<file path="src/rtl/mem_arbiter_pkg.sv">
// Shared constants for the memory arbiter: default widths, starvation counter
// width and FSM state encodings.
package mem_arbiter_pkg;

    localparam int ADDR_W_DEF   = 8;
    localparam int DATA_W_DEF   = 16;
    localparam int MAX_WAIT_DEF = 3;
    localparam int CNT_W        = 4;

    typedef enum logic [1:0] {
        ST_IDLE  = 2'd0,
        ST_FETCH = 2'd1,
        ST_DATA  = 2'd2
    } arb_state_t;

endpackage

</file>
<file path="src/rtl/mem_arbiter_if.sv">
// Bus bundle between the two requesters, the arbiter and the memory.
// The slave view is what the arbiter sees; master is the requester/memory side.
interface mem_arbiter_if
    import mem_arbiter_pkg::*;
#(
    parameter int ADDR_W = ADDR_W_DEF,
    parameter int DATA_W = DATA_W_DEF
);
    logic              if_req;
    logic [ADDR_W-1:0] if_addr;
    logic              if_gnt;
    logic              if_done;
    logic [DATA_W-1:0] if_rdata;

    logic              d_req;
    logic              d_we;
    logic [ADDR_W-1:0] d_addr;
    logic [DATA_W-1:0] d_wdata;
    logic              d_gnt;
    logic              d_done;
    logic [DATA_W-1:0] d_rdata;

    logic              mem_en;
    logic              mem_we;
    logic [ADDR_W-1:0] mem_addr;
    logic [DATA_W-1:0] mem_wdata;
    logic [DATA_W-1:0] mem_rdata;
    logic              mem_ready;

    logic              busy;

    modport slave (
        input  if_req, if_addr,
        output if_gnt, if_done, if_rdata,
        input  d_req, d_we, d_addr, d_wdata,
        output d_gnt, d_done, d_rdata,
        output mem_en, mem_we, mem_addr, mem_wdata,
        input  mem_rdata, mem_ready,
        output busy
    );

    modport master (
        output if_req, if_addr,
        input  if_gnt, if_done, if_rdata,
        output d_req, d_we, d_addr, d_wdata,
        input  d_gnt, d_done, d_rdata,
        input  mem_en, mem_we, mem_addr, mem_wdata,
        output mem_rdata, mem_ready,
        input  busy
    );

endinterface

</file>
<file path="src/rtl/mem_arb_sel.sv">
// Priority select: data wins unless fetch has lost MAX_WAIT contested
// arbitrations in a row, in which case fetch wins.
module mem_arb_sel
    import mem_arbiter_pkg::*;
#(
    parameter int MAX_WAIT = MAX_WAIT_DEF
) (
    input  logic clk,
    input  logic rst_n,
    input  logic if_req,
    input  logic d_req,
    input  logic arb_en,
    input  logic fetch_granted,
    output logic sel_fetch
);

    localparam logic [CNT_W-1:0] SAT = CNT_W'(MAX_WAIT);

    logic [CNT_W-1:0] starve_cnt;

    assign sel_fetch = if_req && (!d_req || (starve_cnt == SAT));

    // Only contested losses count; an uncontested data grant leaves the count alone.
    always_ff @(posedge clk) begin
        if (!rst_n) begin
            starve_cnt <= '0;
        end else if (fetch_granted) begin
            starve_cnt <= '0;
        end else if (arb_en && if_req && d_req && !sel_fetch && (starve_cnt != SAT)) begin
            starve_cnt <= starve_cnt + CNT_W'(1);
        end
    end

endmodule

</file>
<file path="src/rtl/mem_arbiter.sv">
// Two-requester memory arbiter: instruction fetch and data port share one
// single-outstanding memory interface with starvation-bounded data priority.
//
//   state    | meaning
//   ---------+--------------------------------------------------------
//   ST_IDLE  | no access in flight; arbitrate any pending request
//   ST_FETCH | fetch access in flight; mem_en high until mem_ready
//   ST_DATA  | load/store access in flight; mem_en high until mem_ready
module mem_arbiter
    import mem_arbiter_pkg::*;
#(
    parameter int ADDR_W   = ADDR_W_DEF,
    parameter int DATA_W   = DATA_W_DEF,
    parameter int MAX_WAIT = MAX_WAIT_DEF
) (
    input  logic       clk,
    input  logic       rst_n,
    mem_arbiter_if.slave bus
);

    arb_state_t        state;
    arb_state_t        state_nx;

    logic              arb_en;
    logic              sel_fetch;
    logic              fetch_granted;

    logic              we_q;
    logic              if_gnt_q;
    logic              d_gnt_q;
    logic              if_done_q;
    logic              d_done_q;
    logic [ADDR_W-1:0] addr_q;
    logic [DATA_W-1:0] wdata_q;
    logic [DATA_W-1:0] if_rdata_q;
    logic [DATA_W-1:0] d_rdata_q;

    assign arb_en        = (state == ST_IDLE) && (bus.if_req || bus.d_req);
    assign fetch_granted = arb_en && sel_fetch;

    mem_arb_sel #(
        .MAX_WAIT (MAX_WAIT)
    ) u_sel (
        .clk           (clk),
        .rst_n         (rst_n),
        .if_req        (bus.if_req),
        .d_req         (bus.d_req),
        .arb_en        (arb_en),
        .fetch_granted (fetch_granted),
        .sel_fetch     (sel_fetch)
    );

    always_ff @(posedge clk) begin
        if (!rst_n) begin
            state <= ST_IDLE;
        end else begin
            state <= state_nx;
        end
    end

    // mem_ready is only looked at in the access states, which is exactly when mem_en is high.
    always_comb begin
        state_nx = state;
        case (state)
            ST_IDLE: begin
                if (arb_en) begin
                    state_nx = sel_fetch ? ST_FETCH : ST_DATA;
                end
            end
            ST_FETCH, ST_DATA: begin
                if (bus.mem_ready) begin
                    state_nx = ST_IDLE;
                end
            end
            default: state_nx = ST_IDLE;
        endcase
    end

    always_ff @(posedge clk) begin
        if (!rst_n) begin
            we_q       <= 1'b0;
            if_gnt_q   <= 1'b0;
            d_gnt_q    <= 1'b0;
            if_done_q  <= 1'b0;
            d_done_q   <= 1'b0;
            addr_q     <= '0;
            wdata_q    <= '0;
            if_rdata_q <= '0;
            d_rdata_q  <= '0;
        end else begin
            if_gnt_q  <= 1'b0;
            d_gnt_q   <= 1'b0;
            if_done_q <= 1'b0;
            d_done_q  <= 1'b0;

            if (arb_en) begin
                if (sel_fetch) begin
                    if_gnt_q <= 1'b1;
                    addr_q   <= bus.if_addr;
                    we_q     <= 1'b0;
                end else begin
                    d_gnt_q  <= 1'b1;
                    addr_q   <= bus.d_addr;
                    wdata_q  <= bus.d_wdata;
                    we_q     <= bus.d_we;
                end
            end

            if ((state == ST_FETCH) && bus.mem_ready) begin
                if_done_q  <= 1'b1;
                if_rdata_q <= bus.mem_rdata;
            end

            // Stores complete without touching the load result register.
            if ((state == ST_DATA) && bus.mem_ready) begin
                d_done_q <= 1'b1;
                if (!we_q) begin
                    d_rdata_q <= bus.mem_rdata;
                end
            end
        end
    end

    assign bus.if_gnt    = if_gnt_q;
    assign bus.d_gnt     = d_gnt_q;
    assign bus.if_done   = if_done_q;
    assign bus.d_done    = d_done_q;
    assign bus.if_rdata  = if_rdata_q;
    assign bus.d_rdata   = d_rdata_q;
    assign bus.mem_en    = (state != ST_IDLE);
    assign bus.mem_we    = (state == ST_DATA) && we_q;
    assign bus.mem_addr  = addr_q;
    assign bus.mem_wdata = wdata_q;
    assign bus.busy      = (state != ST_IDLE);

endmodule

</file>
<file path="src/flat_wrapper.sv">
// flat-port wrapper written by rule: the top's interface ports become plain ports
module mem_arbiter_flat import mem_arbiter_pkg::*;
#(
    parameter int ADDR_W   = ADDR_W_DEF,
    parameter int DATA_W   = DATA_W_DEF,
    parameter int MAX_WAIT = MAX_WAIT_DEF
)
  (clk, rst_n, bus_if_req, bus_if_addr, bus_if_gnt, bus_if_done, bus_if_rdata, bus_d_req, bus_d_we, bus_d_addr, bus_d_wdata, bus_d_gnt, bus_d_done, bus_d_rdata, bus_mem_en, bus_mem_we, bus_mem_addr, bus_mem_wdata, bus_mem_rdata, bus_mem_ready, bus_busy);
  mem_arbiter_if #(.ADDR_W(ADDR_W), .DATA_W(DATA_W)) bus_i ();
  input  logic clk;
  input  logic rst_n;
  input wire logic [$bits(bus_i.if_req)-1:0] bus_if_req;
  input wire logic [$bits(bus_i.if_addr)-1:0] bus_if_addr;
  output wire logic [$bits(bus_i.if_gnt)-1:0] bus_if_gnt;
  output wire logic [$bits(bus_i.if_done)-1:0] bus_if_done;
  output wire logic [$bits(bus_i.if_rdata)-1:0] bus_if_rdata;
  input wire logic [$bits(bus_i.d_req)-1:0] bus_d_req;
  input wire logic [$bits(bus_i.d_we)-1:0] bus_d_we;
  input wire logic [$bits(bus_i.d_addr)-1:0] bus_d_addr;
  input wire logic [$bits(bus_i.d_wdata)-1:0] bus_d_wdata;
  output wire logic [$bits(bus_i.d_gnt)-1:0] bus_d_gnt;
  output wire logic [$bits(bus_i.d_done)-1:0] bus_d_done;
  output wire logic [$bits(bus_i.d_rdata)-1:0] bus_d_rdata;
  output wire logic [$bits(bus_i.mem_en)-1:0] bus_mem_en;
  output wire logic [$bits(bus_i.mem_we)-1:0] bus_mem_we;
  output wire logic [$bits(bus_i.mem_addr)-1:0] bus_mem_addr;
  output wire logic [$bits(bus_i.mem_wdata)-1:0] bus_mem_wdata;
  input wire logic [$bits(bus_i.mem_rdata)-1:0] bus_mem_rdata;
  input wire logic [$bits(bus_i.mem_ready)-1:0] bus_mem_ready;
  output wire logic [$bits(bus_i.busy)-1:0] bus_busy;
  assign bus_i.if_req = bus_if_req;
  assign bus_i.if_addr = bus_if_addr;
  assign bus_if_gnt = bus_i.if_gnt;
  assign bus_if_done = bus_i.if_done;
  assign bus_if_rdata = bus_i.if_rdata;
  assign bus_i.d_req = bus_d_req;
  assign bus_i.d_we = bus_d_we;
  assign bus_i.d_addr = bus_d_addr;
  assign bus_i.d_wdata = bus_d_wdata;
  assign bus_d_gnt = bus_i.d_gnt;
  assign bus_d_done = bus_i.d_done;
  assign bus_d_rdata = bus_i.d_rdata;
  assign bus_mem_en = bus_i.mem_en;
  assign bus_mem_we = bus_i.mem_we;
  assign bus_mem_addr = bus_i.mem_addr;
  assign bus_mem_wdata = bus_i.mem_wdata;
  assign bus_i.mem_rdata = bus_mem_rdata;
  assign bus_i.mem_ready = bus_mem_ready;
  assign bus_busy = bus_i.busy;
  mem_arbiter #(.ADDR_W(ADDR_W), .DATA_W(DATA_W), .MAX_WAIT(MAX_WAIT)) u_core (.clk(clk), .rst_n(rst_n), .bus(bus_i));
endmodule
</file>
<file path="config.mk">
export PLATFORM = ihp-sg13g2
export DESIGN_NAME = mem_arbiter_flat
export DESIGN_NICKNAME = d
export VERILOG_FILES = /design/src/rtl/mem_arbiter_pkg.sv /design/src/rtl/mem_arbiter_if.sv /design/src/rtl/mem_arb_sel.sv /design/src/rtl/mem_arbiter.sv /design/src/flat_wrapper.sv
export SDC_FILE = /design/constraint.sdc
export NUM_CORES = 1
export LEC_CHECK = 0
export ABC_CLOCK_PERIOD_IN_PS = 1500
export BUFFER_PORTS_ARGS = -buffer_cell sg13g2_buf_2
export CELL_PAD_IN_SITES_DETAIL_PLACEMENT = 1
export CELL_PAD_IN_SITES_GLOBAL_PLACEMENT = 2
export CORE_MARGIN = 18
export CORE_UTILIZATION = 34
export DETAILED_ROUTE_END_ITERATION = 10
export GPL_ROUTABILITY_DRIVEN = 0
export HOLD_SLACK_MARGIN = 0.05
export PLACE_DENSITY = 0.83
export SYNTH_ARGS = -nofsm -noshare
export SYNTH_HDL_FRONTEND = slang
export SYNTH_HIERARCHICAL = 1
export SYNTH_SLANG_ARGS = --single-unit
</file>
<file path="constraint.sdc">
create_clock -name clk -period 1.5 [get_ports clk]
set_clock_uncertainty 0.1 [all_clocks]
set_input_delay 0.375 -clock clk [delete_from_list [all_inputs] [get_ports clk]]
set_output_delay 0.375 -clock clk [all_outputs]
set_load 0.02 [all_outputs]
</file>
==> results of run 1 <==
[state kept, by name (all words and copies together) (netlist names)]
| register | cells |
|---|---|
| u_core/state | 2 |
| u_core/bus.d_done | 1 |
| u_core/bus.if_done | 1 |
| u_core/bus.if_gnt | 1 |
| u_core/we_q | 1 |
| u_core/bus.if_rdata | 16 |
| u_core/bus.d_gnt | 1 |
| u_core/bus.mem_wdata | 16 |
| u_core/u_sel/starve_cnt | 4 |
| u_core/bus.mem_addr | 8 |
| u_core/bus.d_rdata | 16 |
[report_power, final]
part / switching, uW / internal, uW
combinational: 234 / 228
clock: 530 / 828
sequential: 32.5 / 2540
total: 797 / 3600
[metal layers]
layer	up-vias	share of wire [%]	routed length (um)	GRT usage [%]
Metal1	1426	-	-	-
Metal2	1130	56	7140	16.4
Metal3	17	44	5620	9.73
Metal4	0	0.55	70	0
Metal5	-	0	0	0
[worst min-delay path by stage]
stage / startpoint / end / slack, ns / cells past startpoint
global placement: u_core/bus.mem_addr[0] / u_core/bus.mem_addr[0] / 0.18 / 2
floorplan: u_core/u_sel/starve_cnt[0] / u_core/u_sel/starve_cnt[0] / 0.20 / 2
finish: rst_n / u_core/bus.if_rdata[0] / 0.13 / 2
global route: rst_n / u_core/bus.if_rdata[0] / 0.12 / 2
detailed placement: u_core/bus.mem_addr[0] / u_core/bus.mem_addr[0] / 0.19 / 2
CTS: bus_d_we / u_core/we_q / 0.12 / 3
[worst max-delay path, delay by kind of cell, from the launching register on]
family        cells  cell delay, ns
simple gates      2            0.27
buf+inv           1            0.10
flops             1            0.22
[area by class of cell]
type                       instances  share of cell area, %
clock buffer                      17                   4.91
inverter                           7                  0.500
multi-input combinational        204                   29.8
clock inverter                    13                  0.887
tie                               67                   6.09
sequential                        67                   41.1
timing repair buffer             148                   16.7
[timing repair]
| action | CTS | global route |
|---|---|---|
| setup buffers | 0 | 2 |
| resized for setup | 0 | 1 |
| setup endpoints to repair | 0 | 2 |
[synthesized netlist by cell type]
| master | n |
|---|---|
| nor2_1 | 8 |
| nand3b_1 | 2 |
| buf_1 | 16 |
| and2_1 | 81 |
| o21ai_1 | 3 |
| nand4_1 | 3 |
| nand2_1 | 1 |
| tiehi | 2 |
| nor3_1 | 19 |
| dfrbpq_1 | 67 |
| inv_1 | 7 |
| or2_1 | 1 |
| nand2b_1 | 3 |
| or3_1 | 1 |
| nand3_1 | 4 |
| nor2b_1 | 3 |
| nor2_2 | 2 |
| a21oi_1 | 15 |
| buf_2 | 3 |
| and4_1 | 1 |
| nor3_2 | 1 |
| mux2_1 | 56 |
| buf_8 | 1 |
[logic make-up after synthesis]
kind of cell	count (synthesis)
multiplexers	56
other	2
flip-flops	67
AO/OA/AOI/OAI	18
AND/OR/NAND/NOR	130
buffers and inverters	27
[through the flow]
stage / cell area [um^2] / setup WS (ns) / power [uW]
finish: 7980 / 0.109 / 4390
floorplan: 6350 / 0.156 / 2870
detailed placement: 7500 / 0.0372 / 3060
global placement: 7500 / 0.113 / 3050
CTS: 7960 / 0.0725 / 4450
global route: 7980 / 0.0299 / 4580
==> summary.md, run 1 <==
| Metric | Value |
|---|---|
| Cell Chain, Critical Path | `nor2b_1, and2_1, buf_2` |
| DP HPWL | `10.2 mm` |
| Clock slew at reported path FFs | `around 0.03 ns` |
| Synth Instances | `300` |
| Status | `complete, but fails checks` |
| Tap cells | `0` |
| Maximum VDD drop | `roughly 0.006 V` |
| Number of global-route vias before repair | `about 2800` |
| Placed Cells | `between 400 and 500` |
| Total area of sequential cells | `approximately 3300 um^2` |
| Max cap viols | `0` |
| Yosys top cell area share | `55.9%` |
| # port buffers | `roughly 120` |
| Worst EP arrival | `approximately 0.92 ns` |
| Worst r2r src | `u_core/u_sel/starve_cnt[2]` |
| Area share of xor/xnor cells in the synthesized design | `0%` |
| Worst slew pin tran | `around 0.21 ns` |
| Fin nets | `around 570` |
| Yosys Warn Count | `5` |
| Final Slew Violations | `0` |
| Row cnt | `34` |
| Largest net degree at the start of global routing | `17` |
| Final period util | `92.7%` |
| CP Class | `reg -> out` |
| Core area | `16800 um^2` |
| Pwr dens | `about 550 nW/um^2` |
| Initial DRC Count | `75` |
| Initial antenna violation count | `0` |
| Max-fanout violation count | `1` |
| LEAKAGE | `about 0.55 uW` |
| Routed vias/inst | `slightly below 5` |
| Post-Syn Area | `around 5900 um^2` |
| DR vias | `2573` |
| # clock sinks | `67` |
| RSZ-0062 raised after global routing | `no` |
| Hold Vio Cnt, Final | `0` |
| Most frequent cells in the layout | `122 x buf_2, 81 x and2_1, 67 x dfrbpq_1, 67 x tiehi, 56 x mux2_1` |
| Final Setup Violations | `0` |
| Chip Height | `167 um` |
| Boundary Pins | `117` |
| Initial Utilization | `34.9%` |
| Main combinational cell family by area after synthesis | `simple AND/OR/NAND/NOR gates` |
| Avg WL per Cell | `about 25 um` |
| Setup_tns | `0 ns` |
| R2R Setup Slk | `0.14 ns` |
| GRT Total Usage | `~6.3%` |
| Crit start category | `flop` |
| Area grow syn2layout | `35.8%` |
| Final WL | `about 13 mm` |
| Required time of the critical path | `1.02 ns` |
| Worst-path fanout max | `5` |
| Post-route insts no fill | `523` |
| Max Clk Rate | `approximately 0.7 GHz` |
| Sequential fraction of the synthesis area | `between 50% and 60%` |
| Post-layout util | `47.4%` |
| R2r endpoint | `u_core/bus.mem_addr[6]` |
| DRC violations left | `0` |
| Most common cell after layout, fill and taps aside | `buf_2` |
| Die X | `167 um` |
| Total CTS buffers | `17` |
| Compound-cell area share of the yosys netlist | `around 2.8%` |
| Fill cell count | `1183` |
| Ant. Diodes | `0` |
| Slowest cell delay on critical path | `approximately 0.22 ns` |
| Share of layout cells above drive strength 1 | `approximately 28%` |
| Yosys reg bits | `between 60 and 70` |
| CTS Hold Bufs | `0` |
| HP Class | `in -> reg` |
| Synth area leader | `dfrbpq_1` |
| Final ANT Viol Nets | `0` |
| Area contributors post-synth | `dfrbpq_1 56%, mux2_1 17%, and2_1 13%` |
| Syn_area_per_cell | `19.6 um^2` |
| Worst Setup EP | `bus_mem_we` |
| Root buf cell | `buf_4` |
| Slew Limit Headroom | `between 90% and 100%` |
| Mux share of post-synthesis cell area | `roughly 17%` |
| Cells on worst reg2reg path | `7` |
| Failing checks | `fanout limit` |
| Tmin final | `about 1.4 ns` |
| CTS tree | `built` |
| Launch point of the worst path | `u_core/state[1]` |
| Global-route wire length before repair | `slightly below 20 mm` |
| Die ar. | `approximately 28000 um^2` |
| H-Tree Depth | `4` |
| Worst Setup End Kind | `output pin` |
| Area of the multi-input gates | `between 2000 and 2500 um^2` |
| TritonRoute pass-1 iters | `4` |
| Worst-skew pair later-pin latency | `around 0.33 ns` |
| Hold_ws | `roughly 0.13 ns` |
| Crit-path slowest cell | `dfrbpq_1` |
| Netlist cell types | `23` |
| Worst-case clock buffer depth | `2` |
| Gr ovfl total | `0` |
| Post-synthesis simple-gate area fraction | `20.3%` |
No activity file was read; power rests on OpenSTA's default activity.
==> run 2, diff against run 1 <==
Settings changed: ABC_AREA from default to 1, CORE_UTILIZATION 34 to 32, PLACE_DENSITY 0.83 to 0.82, SLEW_MARGIN from default to 20.
==> run 2 against run 1 <==
  * Critical path depth is the same
  * Cell count grew 24%
  * The run still ends with fanout limit unresolved
  * Largest cell class unchanged
  * Non-clock buffer count grew 11
  * Critical path type unchanged
  * Critical endpoint unchanged
==> summary.md, run 2 <==
| Metric | Value |
|---|---|
| Syn_area_per_cell | `14.8 um^2 (-24%)` |
| Final WL | `14.6 mm (+14%)` |
| Worst-path fanout max | `4 (-1)` |
| Cell Chain, Critical Path | `inv_1, nor3_1, buf_2` |
| Tmin final | `1.34 ns (-0.0474 ns)` |
| Launch point of the worst path | `u_core/we_q` |
| Tap cells | `0 (unchanged)` |
| Share of layout cells above drive strength 1 | `25.4% (-2.7 points)` |
| Post-Syn Area | `6190 um^2 (+5.3%)` |
| Slew Limit Headroom | `85.6% (-6.2 points)` |
| Boundary Pins | `117 (unchanged)` |
| CP Class | `reg -> out` |
| DRC violations left | `0 (unchanged)` |
| Die ar. | `30600 um^2 (+9.3%)` |
| Die X | `175 um (+4.5%)` |
| Ant. Diodes | `0 (unchanged)` |
| Area share of xor/xnor cells in the synthesized design | `0% (unchanged)` |
| # clock sinks | `67 (unchanged)` |
| Worst Setup End Kind | `output pin` |
| TritonRoute pass-1 iters | `4 (unchanged)` |
| Ys flop type | `dfrbpq_1` |
| Post-layout util | `45.7% (-1.6 points)` |
| Cells on worst reg2reg path | `10 (+3)` |
| Worst-skew pair later-pin latency | `0.29 ns (-0.04 ns)` |
| H-Tree Depth | `4 (unchanged)` |
| Hold Vio Cnt, Final | `0 (unchanged)` |
| CP delay by family, top | `buffers and inverters` |
| Worst Setup EP | `bus_mem_we` |
| Routed wl Metal4 | `109 um (+56%)` |
| Most common cell after layout, fill and taps aside | `buf_2` |
| RSZ-0062 raised after global routing | `no` |
| Routed Metal3 length | `6.29 mm (+12%)` |
| Pwr dens | `634 nW/um^2 (+15%)` |
| Placed Cells | `614 (+25%)` |
| Required time of the critical path | `1.02 ns (about the same)` |
| Post-synthesis simple-gate area fraction | `28.1% (+7.8 points)` |
| # port buffers | `116 (unchanged)` |
| Yosys reg bits | `67 (unchanged)` |
| Max-fanout violation count | `1 (unchanged)` |
| Area grow syn2layout | `39.5%` |
| Final period util | `89.6% (-3.2 points)` |
| Core area | `18900 um^2 (+12%)` |
| Fin nets | `689 (+22%)` |
| Row cnt | `36 (+5.9%)` |
| Total area of sequential cells | `3280 um^2 (unchanged)` |
| Synth area leader | `dfrbpq_1` |
| Crit-path slowest cell | `dfrbpq_1` |
| LEAKAGE | `0.627 uW (+14%)` |
| Stages on worst setup path | `3 (unchanged)` |
| Worst-case clock buffer depth | `2 (unchanged)` |
| HP Class | `reg -> reg` |
| Initial Utilization | `32.8% (-2.1 points)` |
| Chip Height | `175 um (+4.5%)` |
| Number of global-route vias before repair | `3444 (+21%)` |
| Crit start category | `flop` |
| Area of the multi-input gates | `2210 um^2 (-6.8%)` |
| Avg WL per Cell | `22.6 um (-7.8%)` |
| Status | `complete, but fails checks` |
| Max Clk Rate | `0.744 GHz (+3.5%)` |
| Gr ovfl total | `0 (unchanged)` |
| DR vias | `3127 (+22%)` |
| Synth Instances | `418 (+39%)` |
| Final Setup Violations | `0 (unchanged)` |
| Worst r2r src | `u_core/u_sel/starve_cnt[0]` |
| Slowest cell delay on critical path | `0.23 ns (about the same)` |
| Metal2 wire length | `8.22 mm (+15%)` |
| DP HPWL | `11.9 mm (+17%)` |
| Max cap viols | `0 (unchanged)` |
| Main combinational cell family by area after synthesis | `simple AND/OR/NAND/NOR gates` |
| Area contributors post-synth | `dfrbpq_1 53%, nand2_1 8.1%, nand4_1 6.3%` |
| Worst EP arrival | `0.87 ns (-0.05 ns)` |
| Maximum VDD drop | `0.0230 V (+290%)` |
| Netlist cell types | `23 (unchanged)` |
| Mux share of post-synthesis cell area | `0% (-17 points)` |
| CTS tree | `built` |
| Post-route insts no fill | `646 (+24%)` |
| Sequential fraction of the synthesis area | `53.0% (-2.8 points)` |
| Failing checks | `fanout limit` |
| Hold_ws | `0.187 ns (+0.0520 ns)` |
| Final ANT Viol Nets | `0 (unchanged)` |
| Root buf cell | `buf_8` |
| CTS Hold Bufs | `0 (unchanged)` |
| Routed vias/inst | `4.84 (-1.6%)` |
| Setup_tns | `0 ns (unchanged)` |
| GRT Total Usage | `6.70% (+0.37 points)` |
| R2r endpoint | `u_core/bus.mem_addr[7]` |
| Global-route wire length before repair | `23.0 mm (+17%)` |
| Most frequent cells in the layout | `120 x buf_2, 82 x inv_1, 69 x nand2_1` |
| Compound-cell area share of the yosys netlist | `7.62% (+4.8 points)` |
| Initial DRC Count | `114 (+52%)` |
| Initial antenna violation count | `0 (unchanged)` |
| Largest net degree at the start of global routing | `17 (unchanged)` |
| Post-synth top cells | `69 x inv_1, 69 x nand2_1, 67 x dfrbpq_1, 40 x nor2_1, 36 x nand4_1` |
| Final Slew Violations | `0 (unchanged)` |
| Total CTS buffers | `17 (unchanged)` |
| Yosys top cell area share | `53.0% (-2.8 points)` |
| R2R Setup Slk | `0.17 ns (+0.03 ns)` |
| Yosys Warn Count | `5 (unchanged)` |
| CP Buf/Inv Count | `2 (+1)` |
| Clock slew at reported path FFs | `0.03 ns (about the same)` |
| Worst slew pin tran | `0.360 ns (+0.154 ns)` |
| Fill cell count | `1373 (+16%)` |
## run 2: cell count changes after synthesis, moves of 21 or more
cell,delta
nand2_1,+68
o21ai_1,+21
nor2_1,+32
nand4_1,+33
inv_1,+62
and2_1,-81
mux2_1,-56
## run 2: worst min path at each step
stage / startpoint / to / slack, ns / cells past startpoint
6_report: u_core/bus.if_rdata[7] / u_core/bus.if_rdata[7] / 0.19 / 2
5_1_grt: bus_mem_rdata[14] / u_core/bus.if_rdata[14] / 0.18 / 3
4_1_cts: bus_mem_rdata[14] / u_core/bus.if_rdata[14] / 0.18 / 3
3_5_place_dp: u_core/bus.if_rdata[6] / u_core/bus.if_rdata[6] / 0.18 / 2
3_3_place_gp: u_core/bus.if_rdata[7] / u_core/bus.if_rdata[7] / 0.18 / 2
2_1_floorplan: u_core/u_sel/starve_cnt[1] / u_core/u_sel/starve_cnt[1] / 0.18 / 2
## run 2: cells by family (layout without fill, tap and decap cells)
family	after synthesis	after routing
AND/OR/NAND/NOR	198	198
buffers and inverters	99	262
flip-flops	67	67
AO/OA/AOI/OAI	52	52
other	2	67
## run 2: worst reg2reg max path: stages, from the launching register on
cell	delay (ns)
dfrbpq_1	0.20
nand2_2	0.10
inv_2	0.05
nand2_2	0.07
a21oi_1	0.10
buf_2	0.14
buf_1	0.16
nand2_1	0.09
o21ai_1	0.06
nand2_1	0.07
a21oi_1	0.07
## run 2: layout make-up
cell class	instances	area share (%)
Clock buffer	17	8.68
Clock inverter	13	0.819
Tie cell	67	5.63
Sequential cell	67	38.0
Timing Repair Buffer	159	16.5
Inverter	73	4.69
Multi-Input combinational cell	250	25.6
## run 2: per-layer routing
layer	share of wire, %	track usage (%)
Metal5	0	0
Metal3	43	10.3
Metal2	56	17.3
Metal4	0.75	0
## run 2: report_power, final
part / internal (uW) / switching (uW)
sequential: 2570 / 41.6
clock: 1620 / 664
combinational: 248 / 327
total: 4440 / 1030
## run 2: through the flow
step,total power (uW),instance area (um^2),setup slack (ns)
floorplan,2980,6660,0.239
global placement,3190,7780,0.132
detailed placement,3210,7780,0.0928
CTS,5530,8600,0.0670
global route,5700,8630,0.0383
finish,5470,8630,0.157
## run 2: repair_timing
item | in CTS | in global routing
setup buffers | 0 | 2
endpoints found under the setup margin | 0 | 2
resized for setup | 0 | 0
